===== src/rtl/status_pkg.sv =====
// Shared types and constants for the status writer: FSM state encoding,
// word width and the position of the finish flag inside a status word.
package status_pkg;

   localparam int WORD_W     = 32;
   localparam int GAP_W      = 8;
   localparam int FINISH_BIT = 0;

   typedef enum logic [1:0] {
      ST_IDLE     = 2'd0,
      ST_EMIT     = 2'd1,
      ST_WAIT     = 2'd2,
      ST_FINISHED = 2'd3
   } state_e;

   function automatic logic is_finish(input logic [WORD_W-1:0] word);
      return word[FINISH_BIT];
   endfunction

endpackage


===== src/rtl/status_fifo.sv =====
// DEPTH x 32 circular buffer for status words. The caller never pushes
// when full or pops when empty; pointers wrap naturally at DEPTH (power of two).
module status_fifo
   import status_pkg::*;
#(
   parameter int DEPTH = 4
) (
   input  logic                    clock,
   input  logic                    reset_n,
   input  logic                    push,
   input  logic [WORD_W-1:0]       push_data,
   input  logic                    pop,
   output logic [WORD_W-1:0]       head,
   output logic [$clog2(DEPTH):0]  count,
   output logic                    empty,
   output logic                    full
);

   localparam int AW = $clog2(DEPTH);
   localparam int CW = AW + 1;

   logic [AW-1:0]     wr_ptr_q, wr_ptr_d;
   logic [AW-1:0]     rd_ptr_q, rd_ptr_d;
   logic [CW-1:0]     count_q, count_d;
   logic [WORD_W-1:0] mem_q [DEPTH];

   always_comb begin
      wr_ptr_d = wr_ptr_q;
      rd_ptr_d = rd_ptr_q;
      count_d  = count_q;
      if (push) begin
         wr_ptr_d = wr_ptr_q + AW'(1);
      end
      if (pop) begin
         rd_ptr_d = rd_ptr_q + AW'(1);
      end
      case ({push, pop})
         2'b10:   count_d = count_q + CW'(1);
         2'b01:   count_d = count_q - CW'(1);
         default: count_d = count_q;
      endcase
   end

   always_ff @(posedge clock or negedge reset_n) begin
      if (!reset_n) begin
         wr_ptr_q <= '0;
         rd_ptr_q <= '0;
         count_q  <= '0;
      end else begin
         wr_ptr_q <= wr_ptr_d;
         rd_ptr_q <= rd_ptr_d;
         count_q  <= count_d;
      end
   end

   // Storage needs no reset: an entry is only read after it has been written.
   always_ff @(posedge clock) begin
      if (push) begin
         mem_q[wr_ptr_q] <= push_data;
      end
   end

   assign head  = mem_q[rd_ptr_q];
   assign count = count_q;
   assign empty = (count_q == '0);
   assign full  = (count_q == CW'(DEPTH));

endmodule


===== src/rtl/status_writer.sv =====
// Buffers status words and emits them one at a time with an optional idle gap;
// a word with the finish bit set ends emission and latches an exit code.
//
//   state       | meaning
//   ------------+------------------------------------------------------------
//   ST_IDLE     | buffer empty, waiting for a word
//   ST_EMIT     | pop head, pulse out_valid for one cycle
//   ST_WAIT     | gap down-counter running between emissions
//   ST_FINISHED | finish word emitted; no accepts, no emissions until reset
module status_writer
   import status_pkg::*;
#(
   parameter string FORMAT = "status=%d",
   parameter int    DEPTH  = 4,
   parameter int    GAP    = 0
) (
   input  logic              clock,
   input  logic              reset_n,
   input  logic              in_valid,
   output logic              in_ready,
   input  logic [WORD_W-1:0] in_data,
   output logic              out_valid,
   output logic [WORD_W-1:0] out_data,
   output logic              exit_valid,
   output logic [WORD_W-2:0] exit_code
);

   localparam int              CW    = $clog2(DEPTH) + 1;
   localparam logic [GAP_W-1:0] GAP_C = GAP_W'(GAP);

   state_e            state_q, state_d;
   logic [GAP_W-1:0]  gap_q, gap_d;
   logic              alive_q;
   logic [WORD_W-1:0] last_q, last_d;
   logic              exit_valid_q, exit_valid_d;
   logic [WORD_W-2:0] exit_code_q, exit_code_d;

   logic              push;
   logic              pop;
   logic              more_after_pop;
   logic [WORD_W-1:0] fifo_head;
   logic [CW-1:0]     fifo_count;
   logic              fifo_empty;
   logic              fifo_full;

   status_fifo #(
      .DEPTH(DEPTH)
   ) u_fifo (
      .clock     (clock),
      .reset_n   (reset_n),
      .push      (push),
      .push_data (in_data),
      .pop       (pop),
      .head      (fifo_head),
      .count     (fifo_count),
      .empty     (fifo_empty),
      .full      (fifo_full)
   );

   // alive_q keeps in_ready low during reset and for the first cycle after it.
   assign in_ready       = alive_q && !fifo_full && (state_q != ST_FINISHED);
   assign push           = in_valid && in_ready;
   assign pop            = (state_q == ST_EMIT);
   assign more_after_pop = (fifo_count > CW'(1)) || push;

   always_ff @(posedge clock or negedge reset_n) begin
      if (!reset_n) begin
         state_q      <= ST_IDLE;
         gap_q        <= '0;
         alive_q      <= 1'b0;
         last_q       <= '0;
         exit_valid_q <= 1'b0;
         exit_code_q  <= '0;
      end else begin
         state_q      <= state_d;
         gap_q        <= gap_d;
         alive_q      <= 1'b1;
         last_q       <= last_d;
         exit_valid_q <= exit_valid_d;
         exit_code_q  <= exit_code_d;
      end
   end

   always_comb begin
      state_d = state_q;
      gap_d   = gap_q;
      case (state_q)
         ST_IDLE: begin
            if (!fifo_empty) begin
               state_d = ST_EMIT;
            end
         end
         ST_EMIT: begin
            if (is_finish(fifo_head)) begin
               state_d = ST_FINISHED;
            end else if (GAP > 0) begin
               state_d = ST_WAIT;
               gap_d   = GAP_C;
            end else if (more_after_pop) begin
               state_d = ST_EMIT;
            end else begin
               state_d = ST_IDLE;
            end
         end
         ST_WAIT: begin
            // GAP cycles in WAIT: leave on the cycle the counter reaches zero.
            gap_d = gap_q - GAP_W'(1);
            if (gap_d == '0) begin
               state_d = fifo_empty ? ST_IDLE : ST_EMIT;
            end
         end
         ST_FINISHED: begin
            state_d = ST_FINISHED;
         end
         default: begin
            state_d = ST_IDLE;
         end
      endcase
   end

   always_comb begin
      out_valid    = pop;
      out_data     = pop ? fifo_head : last_q;
      last_d       = out_data;
      exit_valid_d = exit_valid_q;
      exit_code_d  = exit_code_q;
      if (pop && is_finish(fifo_head)) begin
         exit_valid_d = 1'b1;
         exit_code_d  = fifo_head[WORD_W-1:1];
      end
   end

   assign exit_valid = exit_valid_q;
   assign exit_code  = exit_code_q;

`ifndef SYNTHESIS
   always @(posedge clock) begin
      if (reset_n && out_valid) begin
         $display("%s", $sformatf(FORMAT, out_data));
      end
   end
`endif

endmodule


===== config.mk =====
export PLATFORM = ihp-sg13g2
export DESIGN_NAME = status_writer
export DESIGN_NICKNAME = d
export VERILOG_FILES = /design/src/rtl/status_pkg.sv /design/src/rtl/status_fifo.sv /design/src/rtl/status_writer.sv
export SDC_FILE = /design/constraint.sdc
export NUM_CORES = 1
export LEC_CHECK = 0
export BUFFER_PORTS_ARGS = -buffer_cell sg13g2_buf_2
export CORE_MARGIN = 22
export CORE_UTILIZATION = 59
export CTS_BUF_LIST = sg13g2_buf_2
export CTS_CLUSTER_DIAMETER = 80
export DETAILED_ROUTE_END_ITERATION = 16
export GPL_TIMING_DRIVEN = 0
export HOLD_SLACK_MARGIN = 0.08
export PLACE_DENSITY_LB_ADDON = 0.2
export SYNTH_ARGS = -nofsm -noshare
export SYNTH_HDL_FRONTEND = slang
export SYNTH_SLANG_ARGS = --single-unit

===== constraint.sdc =====
create_clock -name clock -period 1.7 [get_ports clock]
set_clock_uncertainty 0.15 [all_clocks]
set_input_delay 0.085 -clock clock [delete_from_list [all_inputs] [get_ports clock]]
set_output_delay 0.085 -clock clock [all_outputs]
set_load 0.02 [all_outputs]

==> Word level (Yosys, flattened, before mapping) <==
Memory sizes are Yosys's and may differ from the RTL's.
Index checks and enable logic that the tools add are counted.
{ "classes": {"n_lt_le_gt_ge": 1, "muxes": 10, "eq_ne": 9, "n_addsub": 5, "reduce_logical": 11} }
{ "op_table": {"columns": ["cell", "n"], "rows": [
  ["$mux W32", 1],
  ["$logic_not A8 Y1", 1],
  ["$pmux W2 S4", 1],
  ["$sub A8 B1 Y8 const B", 1],
  ["$eq A2 B2 Y1 const B", 3],
  ["$mux W2", 3],
  ["$ne A2 B2 Y1 const B", 3],
  ["$pmux W3 S2", 1],
  ["$add A2 B1 Y2 const B", 2],
  ["$eq A2 B1 Y1 const B", 2],
  ["$logic_and A1 B1 Y1", 4],
  ["$mux W1", 4],
  ["$add A3 B1 Y3 const B", 1],
  ["$eq A3 B3 Y1 const B", 1],
  ["$gt A3 B1 Y1 const B", 1],
  ["$logic_not A3 Y1", 1],
  ["$sub A3 B1 Y3 const B", 1],
  ["$logic_not A2 Y1", 1],
  ["$reduce_and A2 Y1", 1],
  ["$reduce_bool A2 Y1", 1],
  ["$logic_not A1 Y1", 1],
  ["$logic_or A1 B1 Y1", 1]
]} }
{ "totals": {"out_inout_bits": 66, "word_cells": 46, "memories": 1, "reg_bits": 82, "mem_bits_rw": 128} }
{ "memory_table": {"columns": ["memory", "words", "word_bits", "rd", "rd_ports_with_merged_regs", "write_ports", "line", "text"], "rows": [
  ["u_fifo.mem_q", 4, 32, 1, 0, 1, "status_fifo.sv:25", "logic [WORD_W-1:0] mem_q [DEPTH];"]
]} }

==> Longest topological paths before layout <==
Gate-level depths: netlist of run 1.
{ "depth": {"word_depth": 9, "ltp_mapped": 8} }

==> By module <==
From an unflattened synthesis of run 1, not the netlist that was laid out.
{ "unflattened": {"hier_cells": 531, "hier_area_um2": 16191.7} }
{ "by_module_without_submodules": {"columns": ["mod", "area_per_inst_um2", "n_inst", "cells_each"], "rows": [
  ["status_fifo", 10851.9, 1, 345],
  ["status_writer", 5339.8, 1, 186]
]} }

==> Worst setup path after synthesis of run 1 <==
No wires, ideal clock.
{ "synth_path": {"path_kind": "reg2reg", "startpoint": "register u_fifo.rd_ptr_q[0]", "endpoint": "register last_q[10]", "setup_time_ps": 142, "arrival_time_ps": 952, "stages_incl_launch_ff": 5, "setup_slack_ps": 456, "synth_period_minus_slack_ps": 1244, "t_required_ps": 1408, "path_cell_list": "dfrbpq_1 -> buf_4 -> buf_2 -> mux4_1 -> mux2_1"} }
{ "synth_via": {"elab_chain_len": 2} }
{ "synth_lines": {"columns": ["element", "line", "text"], "rows": [
  ["start, declared", "status_fifo.sv:23", "logic [AW-1:0] rd_ptr_q, rd_ptr_d;"],
  ["start signal, assigned", "status_fifo.sv:51", "rd_ptr_q <= rd_ptr_d;"],
  ["$mem_v2 Z4 W32", null, null],
  ["$mux W32", "status_writer.sv:123", "out_data = pop ? fifo_head : last_q;"],
  ["via out_data[10]", "status_writer.sv:23", "output logic [WORD_W-1:0] out_data,"],
  ["end signal, assigned", "status_writer.sv:78", "last_q <= last_d;"],
  ["end, declared", "status_writer.sv:34", "logic [WORD_W-1:0] last_q, last_d;"]
]} }
The timed path passes the listed nets, and every way through them passes these cells.
A chain may end at the register's enable or synchronous reset.

==> Worst setup path in the final report of run 1 <==
{ "layout_path": {"startpoint": "register u_fifo.rd_ptr_q[0]", "endpoint": "output port out_data[28]"} }
{ "layout_via": {"elab_chain_len": 2} }
{ "layout_lines": {"columns": ["element", "line"], "rows": [
  ["$mem_v2 Z4 W32", null],
  ["$mux W32", "status_writer.sv:123"],
  ["end, declared", "status_writer.sv:23"]
]} }
Every way passes these cells.

==> results of run 1 <==
## power by group through the flow
stage | Clock (mW) | Combinational [mW] | Sequential [mW]
final | 1.41 | 5.36 | 10.5
after global routing | 1.59 | 5.72 | 10.6
after CTS | 1.42 | 4.99 | 10.5
after detailed placement | 0 | 4.60 | 10.6
after global placement | 0 | 4.42 | 10.5
after floorplan | 0 | 3.19 | 10.5
## kinds of logic after synthesis
kind of cell / Yosys count / synth area share, %
multiplexers: 224 / 28.8
flip-flops: 210 / 63.0
AND/OR/NAND/NOR: 34 / 1.91
XOR/XNOR: 14 / 1.25
other: 1 / 0.0445
AO/OA/AOI/OAI: 6 / 0.434
buffers and inverters: 39 / 4.51
## sequential cells by signal (all words and copies together) (netlist names)
name and count:
state_q 2, last_q 32, u_fifo.rd_ptr_q 2, u_fifo.wr_ptr_q 2, u_fifo.count 3, u_fifo.mem_q 128
exit_code 31, exit_valid 1, gap_q 8, alive_q 1
## path summary, 6_finish.rpt
kind / to / cells past startpoint
max: out_data[28] / 6
min: u_fifo.mem_q[0][28] / 3
max reg2reg: u_fifo.mem_q[3][28] / 9
min reg2reg: gap_q[5] / 1
max in group asynchronous: last_q[10] / 4
min in group asynchronous: exit_code[2] / 3
## per-layer routing
metal   share of wire, %  vias to the layer above
Metal1                 -                     2768
Metal2                59                     2461
Metal3                40                       37
Metal4               1.1                        0
Metal5                 0                        -
## layout make-up
cell class / instances / area, µm² / share of cell area [%]
plain buffers: 32 / 924 / 4.46
clock buffers: 33 / 299 / 1.44
clock inverters: 1 / 18.1 / 0.0876
inverters: 4 / 34.5 / 0.166
multi-input cells: 278 / 5300 / 25.6
flip-flops and latches: 210 / 10300 / 49.7
tie cells: 129 / 936 / 4.52
repair buffers: 229 / 2920 / 14.1
## critical path: cells and delay by family, from the launching register on
family,cells,cell delay [ps]
mux,2,430
flops,1,220
buf+inv,4,360
## cells in the final DEF, fill, tap and decap left out
cell type | netlist | final
nand2_2 | 1 | 2
inv_1 | 3 | 3
xnor2_1 | 9 | 9
buf_16 | 9 | 23
nand4_1 | 1 | 1
and2_1 | 1 | 1
nor2_2 | 1 | 1
nor2b_1 | 1 | 1
nor3_1 | 3 | 3
buf_1 | 6 | 46
dfrbpq_1 | 210 | 204
inv_8 | 0 | 2
dlygate4sd3_1 | 0 | 55
buf_4 | 12 | 19
buf_8 | 1 | 15
nand3b_1 | 2 | 2
mux2_1 | 192 | 190
dfrbpq_2 | 0 | 6
o21ai_1 | 3 | 3
nor2_1 | 5 | 5
buf_2 | 7 | 136
a221oi_1 | 3 | 3
nor4_1 | 2 | 2
xor2_1 | 5 | 5
or4_1 | 1 | 1
mux2_2 | 0 | 2
nand2b_2 | 1 | 1
tiehi | 1 | 129
nand2_1 | 8 | 7
nand2b_1 | 4 | 4
nand3_1 | 3 | 3
mux4_1 | 32 | 32
## timing repair
item	in CTS	in global routing
hold buffers	33	22
endpoints found under the hold margin	132	62
endpoints found under the setup margin	165	100
setup buffers	9	25
pin swaps	0	2
gates resized for setup	81	25
==> flow_results.org, run 1 <==
** Route
- For this run, design rule violations remaining after detail routing come to 0.
- Metal4 wire length :: 302 µm
- Wire segments on Metal3 add up to 11600 µm in the final route.
- In the final routing, the length of wire on Metal2 measures 16900 µm.
- The detail route stage leaves a number of antenna-violating nets equal to 0.
- Iteration-0 DRC count of the detailed router :: 243
- Detailed Routing Iterations Pass 1 :: 4
- Summing over every cut layer, the via total after detailed routing is 5266.
- Wire length per cell after detailed routing :: 31.4 µm
- For this block, the routed nets add up to 28700 µm of wire.
- In the routed layout, each cell is associated on average with a via count of around 5.7.

** Placement
- Prior to clock tree synthesis, the placed netlist has a worst setup slack of -175 ps.
- During placement, the flow inserted port buffers numbering 100.
- After detailed placement, the total cell area comes to ~0.018 mm².
- Dpl hpwl :: 21400 µm
- Once placement completed, the tool counted placed cells totaling 796.
- Placer Congestion :: roughly 0.54

** Floorplanning
- The flow inserted 0 tap cells.
- The floorplan step defined a die boundary enclosing 0.0442 mm².
- The core region is 0.0270 mm².
- Number of cell rows :: 43
- DIE HEIGHT :: about 210 µm
- Die X :: 210 µm
- Once the floorplan was initialized, standard cells occupied 60.5% of the core.
- Number of top-level pins :: 101

** Synthesis
- For this run, the leading register cell type out of synthesis is dfrbpq_1.
- Averaged over all synthesized cells, the footprint is 30.9 µm².
- Counting distinct cell types in the post-synthesis netlist gives 29.
- Ranking of synthesized cells by instance count :: 210 x dfrbpq_1, 192 x mux2_1, 32 x mux4_1, 12 x buf_4
- Summed over all instances, the cell type with the most area after synthesis is dfrbpq_1.
- Leading cell type by number of instances after synthesis :: dfrbpq_1
- Counting every instance in the synthesized netlist gives ~530.
- Ranked by total cell area, the synthesized netlist is headed by dfrbpq_1 63%, mux2_1 21%, mux4_1 7.5%.
- Portion of the post-synthesis area used by sequential elements :: 63.0%
- For this run, the number of Yosys warnings is 1.
- In this run the cell area of the synthesized design comes to 0.0163 mm².
- Proportion of netlist area held by the largest area contributor :: between 60 and 70%
- The synthesized design contains between 200 and 250 register bits.

** STA
- Hold is met by around 120 ps.
- Slew @ Worst Pin :: 258 ps
- Max-fanout violation count :: 0
- Setup repair after global routing could not meet its margin everywhere.
- In the post-route analysis, the smallest setup slack over all paths is 49.0 ps.
- Static timing analysis puts the maximum clock frequency at approximately 0.6 GHz.
- Final hold violations :: 0
- Fin. max-slew vios :: 0
- Counting I/O delays and the setup requirement, the final critical path takes roughly 1700 ps.
- Worst slew slack as a fraction of its limit :: around 90%
- Setup-failing EPs final :: 0
- The final critical path takes up 97.1% of the cycle.
- After routing, the total negative slack on setup checks comes to 0 ps.

** Global routing
- GRT Resource Usage Total :: between 8 and 9%
- Number of global-route vias before repair :: 5786
- Global-route wire length before repair :: 42300 µm
- Metal3 Resource Use GR :: about 12%
- Grt peak-use layer :: Metal2
- Metal4 capacity usage during global routing :: 0%
- Entering global routing, the biggest net connects 9 pins.
- Number of antenna violations at the first check in global routing :: 0
- Global routing finished with a remaining overflow of 0.
- Global routing consumed, on the Metal2 layer, 21.7% of the routing resources.

** Critical path
- CP cell instances :: buf_16 > buf_8 > buf_16 > mux4_1 > mux2_1 > buf_2
- The critical path starts at u_fifo.rd_ptr_q[0].
- Largest driver fanout on the critical path :: 8
- In this run the register-to-register setup slack is 80 ps.
- The largest single stage delay on the critical path is about 280 ps.
- The slowest stage of the critical path belongs to the cell mux4_1.
- The worst setup path is of the flip-flop to primary output kind.
- The worst setup path is launched from a flip-flop.
- STA classifies the critical path endpoint as a primary output.
- The startpoint identified for the worst register-to-register timing path is u_fifo.count[1].
- Critical Path AT :: 1420 ps
- Counting stages on the worst path, the most repeated cell is buf_16.
- Crit path required time :: about 1500 ps

** Power and ir drop
- Internal power comes to 13.4 mW.
- Total power per unit cell area :: 833 mW/mm²
- Per report_power, the combinational group accounts for 31.0% of the total.
- After layout, the design draws a total of 17.3 mW.
- Proportion of power drawn by flip-flops and latches :: 60.8%
- Worst ir drop on vdd :: 6900 µV
- Switching pwr :: 3.87 mW
- In this run switching power makes up between 20 and 25% of total power.
- Clock power frac :: 8.2%
- Static leakage :: a little under 600 nW

** Clock tree
- For this design, the sink count on the clock tree is 210.
- The longest clock path from root to sink contains 3 buffers.
- Counting the buffers created by CTS gives 32.
- The H-tree generated during clock tree synthesis spans 2 levels.
- Clock latency on the worst-skew pair :: just over 400 ps
- Clock transition at path regs :: 80 ps
- Clock tree from TritonCTS :: built
- CTS placed an instance of buf_2 at the clock tree root.

** Cells and area
- Cells fill roughly three quarters of the core in the end.
- Ratio of cells with drive above 1 in the final layout :: 22.6%
- The repair_antennas step left the layout with diodes totalling 0.
- At the end of the flow, the number of nets in the layout was 951.
- The area growth from synthesis to layout is 27.0%.
- Fill cells in the final layout number 965.
- Final instance count without filler cells :: between 900 and 1000
- Final cell area excluding filler cells :: between 0.02 and 0.025 mm²

** Min path
- Type of the tightest min-delay check :: input port to flip-flop
- In this run the most critical hold path is launched from in_data[28].

** Flow run
- The tool flagged a number of max-cap violations equal to 0.

** Run status
- Result of the run :: finished, final reports clean
(Power assumes the default switching activity.)
==> run 2: changes to the inputs <==
==> constraint.sdc (replaced) <==
create_clock -name clock -period 1.7 [get_ports clock]
set_clock_uncertainty 0.15 [all_clocks]
set_input_delay 0.34 -clock clock [delete_from_list [all_inputs] [get_ports clock]]
set_output_delay 0.34 -clock clock [all_outputs]
set_load 0.02 [all_outputs]
==> run 2 against run 1 <==
Effect of this change: the run now ends with negative setup slack unresolved; flip-flop and latch count unchanged; count of clock-buffer cells in the layout unchanged; utilization grew 0.29 points; power rose by 2.2%; die area is the same; clock power barely moved; first-iteration DRC count shrank 13%; maximum frequency shrank 12%; sequential share of layout area fell by 0.20 points; largest power group unchanged.
==> flow_results.org, run 2 (synthesized netlist as in run 1, its figures left out) <==
** Power and ir drop
- The analysis attributes to net switching a power of 3.97 mW.
- Static leakage :: around 580 nW
- The internal portion of the total power is 13.7 mW.
- In this run, flip-flops and latches consume 59.4% of the power.
- Clock power frac :: 8.0%
- Switching portion of total power :: 22.5%
- Power spread over the standard cell area amounts to 848 mW/mm².
- Fraction of power consumed by combinational cells :: roughly a third
- Across the VDD grid, the largest voltage drop is 8240 µV.
- The design draws 17.6 mW.

** Cells and area
- Number of antenna diodes :: 0
- Number of fillers in the final layout :: 954
- Leaving out fill and tap cells, the most frequent cell in the layout is dfrbpq_1.
- The finished cells cover 0.0208 mm².
- The register with the most flip-flops in the layout has approximately 130 of them.
- For this run, the share of the core covered by cells in the final layout is 77.1%.
- Relative to the synthesized area, the layout overhead comes to 27.4%.
- The register with the most flip-flops in the final layout is u_fifo.mem_q.
- In the layout the commonest cells are 206 x dfrbpq_1, 190 x mux2_1, 135 x buf_2.
- The final layout contains 959 nets.
- The post-route netlist has 22.6% of its cells at a drive strength greater than 1.

** STA
- Worst slew slack as a fraction of its limit :: 89.8%
- Based on the critical path, the design can be clocked at up to 0.532 GHz.
- The number of hold-slack violations in the final timing report came to 0.
- The final number of max-transition violations is 0.
- Time the worst path needs with I/O delays and setup :: approximately 1900 ps
- The max-fanout violation count was 0.
- For the pin with the worst max-slew slack, the measured transition is between 200 and 300 ps.
- Setup slack of the critical path after layout :: -179 ps
- Setup repair after global routing missed its margin :: true
- Setup-failing EPs final :: 48
- Tcrit/Tclk final :: 111%
- Summed over all failing endpoints, the final setup total negative slack is -4630 ps.

** Clock tree
- After clock tree synthesis, the clock-pin slew on the worst setup and hold paths is 80 ps.
- Clk buf depth :: 3
- Clock latency on the worst-skew pair :: 420 ps
- Deepest level of the CTS H-tree :: 2
- Clock tree synthesis found a total of between 200 and 250 sinks.
- Clock tree from TritonCTS :: built
- Num CTS Buffers :: 32
- Root buffer cell :: buf_2

** Floorplanning
- DIE HEIGHT :: 210 µm
- Number of cell rows :: 43
- The initial utilization of the core area, before any placement, comes to 60.5%.
- Die X :: 210 µm
- During I/O placement, the number of pins put on the boundary was roughly 100.
- In this run the standard cell core region covers 0.0270 mm².
- The die covers 0.0442 mm².
- Tap cell count :: 0

** Placement
- The congestion estimate from routability-driven global placement came to roughly 0.54.
- Dpl hpwl :: between 20000 and 25000 µm
- The placed instances occupy a cell area of 0.0184 mm².
- IO buf count :: 100

** Critical path
- For the worst setup path, the data arrival time is around 1400 ps.
- The setup path with the least slack is of type flip-flop to primary output.
- Startpoint of the worst register-to-register path :: u_fifo.count[1]
- Kind of end point of the critical path :: primary output
- Crit path required time :: ~1200 ps
- Largest driver fanout on the critical path :: 8
- CP Launch Type :: flip-flop
- CP Launch Point :: u_fifo.rd_ptr_q[0]

** Route
- Detailed Routing Iterations Pass 1 :: 4
- Once detail routing completed, the nets flagged for antenna violations numbered 0.
- The routed layout has 5318 vias.
- The first routing iteration left 211 violations.
- Summed over all layers, the routed wires come to between 20000 and 30000 µm.
- DRC :: 0
- Routed vias/inst :: 5.76
- After detailed routing, the average wire length per cell comes to roughly 31 µm.

** Run status
- The flow ran to the end, but the final reports show violations.
- The checks that failed: negative setup slack.

** Global routing
- Number of global-route vias before repair :: between 5000 and 6000
- Global routing finished with a remaining overflow of 0.
- Global-route wire length before repair :: 43500 µm
- Number of antenna violations at the first check in global routing :: 0
- Entering global routing, the biggest net connects 9 pins.
- Global routing used 8.46% of the available tracks.

** Min path
- Hold path start :: exit_valid
- Type of the tightest min-delay check :: flip-flop to flip-flop

** Flow run
- Max-cap violations in this run came to 0.
-- run 2: changes by cell type in the layout (fill, tap and decap cells not counted) --
cell and change:
buf_2 -1, buf_4 -5, dlygate4sd3_1 -22, buf_8 +4
buf_1 +27, buf_16 +5, dfrbpq_1 +2, nand2b_2 +1
dfrbpq_2 -2, nand2b_1 -1
-- run 2: routing by layer --
layer	wire length [µm]	global-route usage, %	up-vias
Metal1	-	-	2777
Metal3	11700	12.5	44
Metal5	7	0	-
Metal4	225	0.0300	2
Metal2	16900	22.4	2495
-- run 2: final cells by class --
cell class | count | area (µm²) | share of cell area, %
inverter | 4 | 34.5 | 0.166
clock inverter | 1 | 18.1 | 0.0872
multi-input combinational | 278 | 5300 | 25.5
buffer | 31 | 943 | 4.54
clock buffer | 33 | 299 | 1.44
tie | 129 | 936 | 4.50
sequential | 210 | 10300 | 49.5
timing repair buffer | 238 | 2970 | 14.3
-- run 2: repair_timing --
item / in CTS / in global routing
gates resized for setup: 98 / 22
setup endpoints to repair: 167 / 138
pin swaps: 1 / 3
gates cloned: 0 / 0
endpoints found under the hold margin: 128 / 1
hold buffers: 32 / 1
setup buffers: 41 / 25
-- run 2: power by group through the flow --
stage	Sequential, mW	Clock (mW)	Combinational [mW]
2_1_floorplan	10.5	0	3.19
3_3_place_gp	10.5	0	4.42
6_report	10.5	1.42	5.75
4_1_cts	10.5	1.42	5.37
5_1_grt	10.6	1.60	6.13
3_5_place_dp	10.6	0	4.60
-- run 2: critical path, stage by stage (launching register included) --
cell	delay (ps)
dfrbpq_2	230
buf_16	90
buf_16	70
buf_16	80
mux4_1	240
mux2_2	180
buf_8	90
-- run 2: worst paths after layout --
kind,slack (ps),cells after the start,to
setup / recovery,-180,6,out_data[17]
hold / removal,150,1,exit_valid
setup reg to reg,-20,9,u_fifo.mem_q[3][3]
hold reg to reg,150,1,exit_valid
max in group asynchronous,640,4,last_q[9]
min in group asynchronous,420,3,exit_code[2]
-- run 2: stage by stage --
step / setup WS [ps] / cells / hold WS [ps]
finish: -179 / 924 / 151
global route: -296 / 924 / 117
CTS: -207 / 901 / 90.3
detailed placement: -426 / 796 / 130
global placement: -55.8 / 756 / 117
floorplan: 258 / 656 / 106
==> run 3: changes to the inputs <==
--- a/config.mk
+++ b/config.mk
@@ -14,6 +14,7 @@
 export GPL_TIMING_DRIVEN = 0
 export HOLD_SLACK_MARGIN = 0.08
 export PLACE_DENSITY_LB_ADDON = 0.2
+export REMOVE_ABC_BUFFERS = 1
 export SYNTH_ARGS = -nofsm -noshare
 export SYNTH_HDL_FRONTEND = slang
 export SYNTH_SLANG_ARGS = --single-unit
==> run 3 against run 2 <==
Effect of this change: the run still ends with negative setup slack unresolved; maximum frequency down 1.5%; via count about the same; register-to-register slack got worse by 150 ps; critical path type unchanged; largest power group unchanged.
==> flow_results.org, run 3 (synthesized netlist as in run 1, its figures left out) <==
** STA
- The final number of max-transition violations came to 0.
- The max-fanout violation count came to 0.
- Worst slew slack as a fraction of its limit :: about nine tenths
- Time the worst path needs with I/O delays and setup :: 1910 ps
- Tcrit/Tclk final :: 112%
- Setup repair after global routing could not meet its margin everywhere.
- For the pin with the worst max-slew slack, the measured transition is ~260 ps.
- The number of hold-slack violations in the final timing report is 0.
- In the post-route analysis, the smallest setup slack over all paths is -207 ps.
- Derived from the worst setup path, the maximum achievable clock frequency is 0.524 GHz.
- Setup violations remaining at the end of the flow were counted as 33.
- Setup total negative slack on the finished layout was measured at -5330 ps.

** Cells and area
- Leading cell type in the layout, fill and taps excluded :: dfrbpq_1
- Final cell area excluding filler cells :: 0.0200 mm²
- 0 antenna diodes ended up in the layout.
- After filler insertion, the fill cell instance count of the layout stands at 1038.
- Most frequent cells in the layout :: 205 x dfrbpq_1, 189 x mux2_1, 134 x buf_2
- The register with the most flip-flops in the layout has 128 of them.
- Most flop-heavy register :: u_fifo.mem_q
- Relative to the synthesized area, the layout overhead comes to 22.4%.
- Cells with a size suffix above 1 make up 21.5% of the layout.
- For this run, the post-layout net count is 944.

** Critical path
- Crit path buffers/inverters :: 3
- In this run the worst setup path begins at u_fifo.rd_ptr_q[0].
- CP Launch Type :: flip-flop
- Traced cell by cell, the critical path runs through buf_8 > buf_16 > mux4_1 > mux2_2 > buf_8.
- The worst register-to-register path begins at u_fifo.rd_ptr_q[0].
- Startpoint-to-endpoint class of the critical path :: flip-flop to primary output
- Most Frequent Cell on Critical Path :: buf_8
- On the worst path, the slowest cell contributes a delay of approximately 270 ps.
- In this run the worst path has a maximum fanout of 8.
- Crit path required time :: 1210 ps
- The worst setup path is captured at a primary output.
- Critical path's slowest cell :: mux4_1
- Largest delay contributor family on the critical path :: multiplexers
- Critical Path AT :: 1420 ps

** Route
- Once detail routing completed, the nets flagged for antenna violations numbered 0.
- Across all layers, the routed design uses 5320 vias.
- For this run, design rule violations remaining after detail routing come to 0.
- In the routed layout, each cell is associated on average with a via count of 5.85.
- Iteration-0 DRC count of the detailed router :: 169
- Wire length reported by the detailed router :: 29700 µm
- Detailed Routing Iterations Pass 1 :: 4
- Dividing the detail-routed wire length by the instance count gives 32.7 µm.

** Power and ir drop
- Total power per unit cell area :: between 800 and 900 mW/mm²
- Static leakage :: 600 nW
- Combinational logic is responsible for 31.4% of the overall power.
- IR analysis of the VDD net gives a maximum drop of 7330 µV.
- Clock power frac :: 8.2%
- Sequential cells account for about 60% of the total power.
- In this run switching power makes up 22.7% of total power.
- Switching pwr :: 3.94 mW
- The internal power of the cells totals 13.4 mW.
- PnR Total Power :: roughly 17 mW

** Floorplanning
- Core Footprint :: 0.0270 mm²
- Number of cell rows :: 43
- The design received a total of 0 well taps at floorplan.
- Once the floorplan was initialized, standard cells occupied 60.5% of the core.
- The die is 210 µm wide.
- Number of top-level pins :: 101
- DIE HEIGHT :: 210 µm
- Die area :: 0.0442 mm²

** Global routing
- Number of global-route vias before repair :: 5812
- Global routing used 8.78% of the available tracks across all layers.
- The initial antenna violation count was 0.
- Pin count of the biggest net entering global routing :: 9
- Global routing finished with a remaining overflow of 0.
- The first global-routing pass estimated 44600 µm of wire.

** Run status
- Violated checks :: negative setup slack
- The run finished, with violations left.

** Flow run
- Across the run, the number of max-cap violations was 0.

** Clock tree
- Number of sinks on the clock net :: 210
- Clk buf depth :: 3
- Clock latency on the worst-skew pair, taken at its later pin, is between 400 and 500 ps.
- TritonCTS created 32 clock buffers.
- The tree is rooted in a buf_2.
- Clock-pin slew was measured on the worst setup and hold paths at 90 ps.
- Clock tree from TritonCTS :: built
- Deepest level of the CTS H-tree :: 2

** Placement
- At the end of routability-driven placement, the weighted congestion stood at between 0.5 and 0.6.
- Dpl hpwl :: ~21000 µm
- Post-Place Cell Area :: 0.0179 mm²
- Buffers placed on the I/O ports in this run total 100.

** Min path
- The min-delay analysis places its worst path in the category flip-flop to flip-flop.
- In this run the most critical hold path is launched from exit_valid.
[run 3: cell count changes in the layout (fill, tap and decap cells not counted), sizes merged]
| cell | before | now |
|---|---|---|
| dlygate4sd3 | 33 | 32 |
| buf | 269 | 255 |
[run 3: cell type report]
type                       count  area [µm²]  area share, %
clock inverter                 1        18.1         0.0908
tie                          129         936           4.69
sequential                   210       10300           51.5
inverter                       4        27.2          0.136
multi-input combinational    278        5300           26.5
timing repair buffer         254        3100           15.5
clock buffer                  33         299           1.50
[run 3: path summary, 6_finish.rpt]
| path | to | slack, ps | cells past startpoint |
|---|---|---|---|
| max | out_data[29] | -210 | 5 |
| min | exit_valid | 150 | 1 |
| max reg2reg | last_q[14] | -170 | 16 |
| min reg2reg | exit_valid | 150 | 1 |
| max in group asynchronous | gap_q[7] | 630 | 4 |
| min in group asynchronous | u_fifo.rd_ptr_q[1] | 190 | 2 |
[run 3: what timing repair did]
item                                    4_1_cts  5_1_grt
pin swaps                                     2        0
setup buffers                                45       24
endpoints found under the hold margin       128        0
hold buffers                                 32        0
resized for setup                            95       30
endpoints found under the setup margin      182      112
[run 3: layer usage]
layer	share of wire, %	wire (µm)	track usage [%]
Metal2	56	16700	22.4
Metal3	43	12700	13.6
Metal4	1.2	367	0.140
Metal5	0.024	7	0
[run 3: through the flow]
stage | utilization (%) | std cells | worst slack [ps] | hold WS (ps)
after global placement | 64.6 | 721 | -2310 | 117
after detailed placement | 66.1 | 777 | -931 | 122
after CTS | 72.6 | 885 | -191 | 151
after global routing | 74.0 | 909 | -313 | 162
final | 74.0 | 909 | -207 | 146
after floorplan | - | 621 | -1340 | 106
[run 3: power groups by stage]
stage | logic (mW) | clock network, mW | registers (mW)
after floorplan | 2.96 | 0 | 10.8
after global placement | 4.26 | 0 | 10.8
after detailed placement | 4.42 | 0 | 10.6
after CTS | 5.15 | 1.43 | 10.5
after global routing | 5.83 | 1.58 | 10.6
final | 5.45 | 1.43 | 10.5
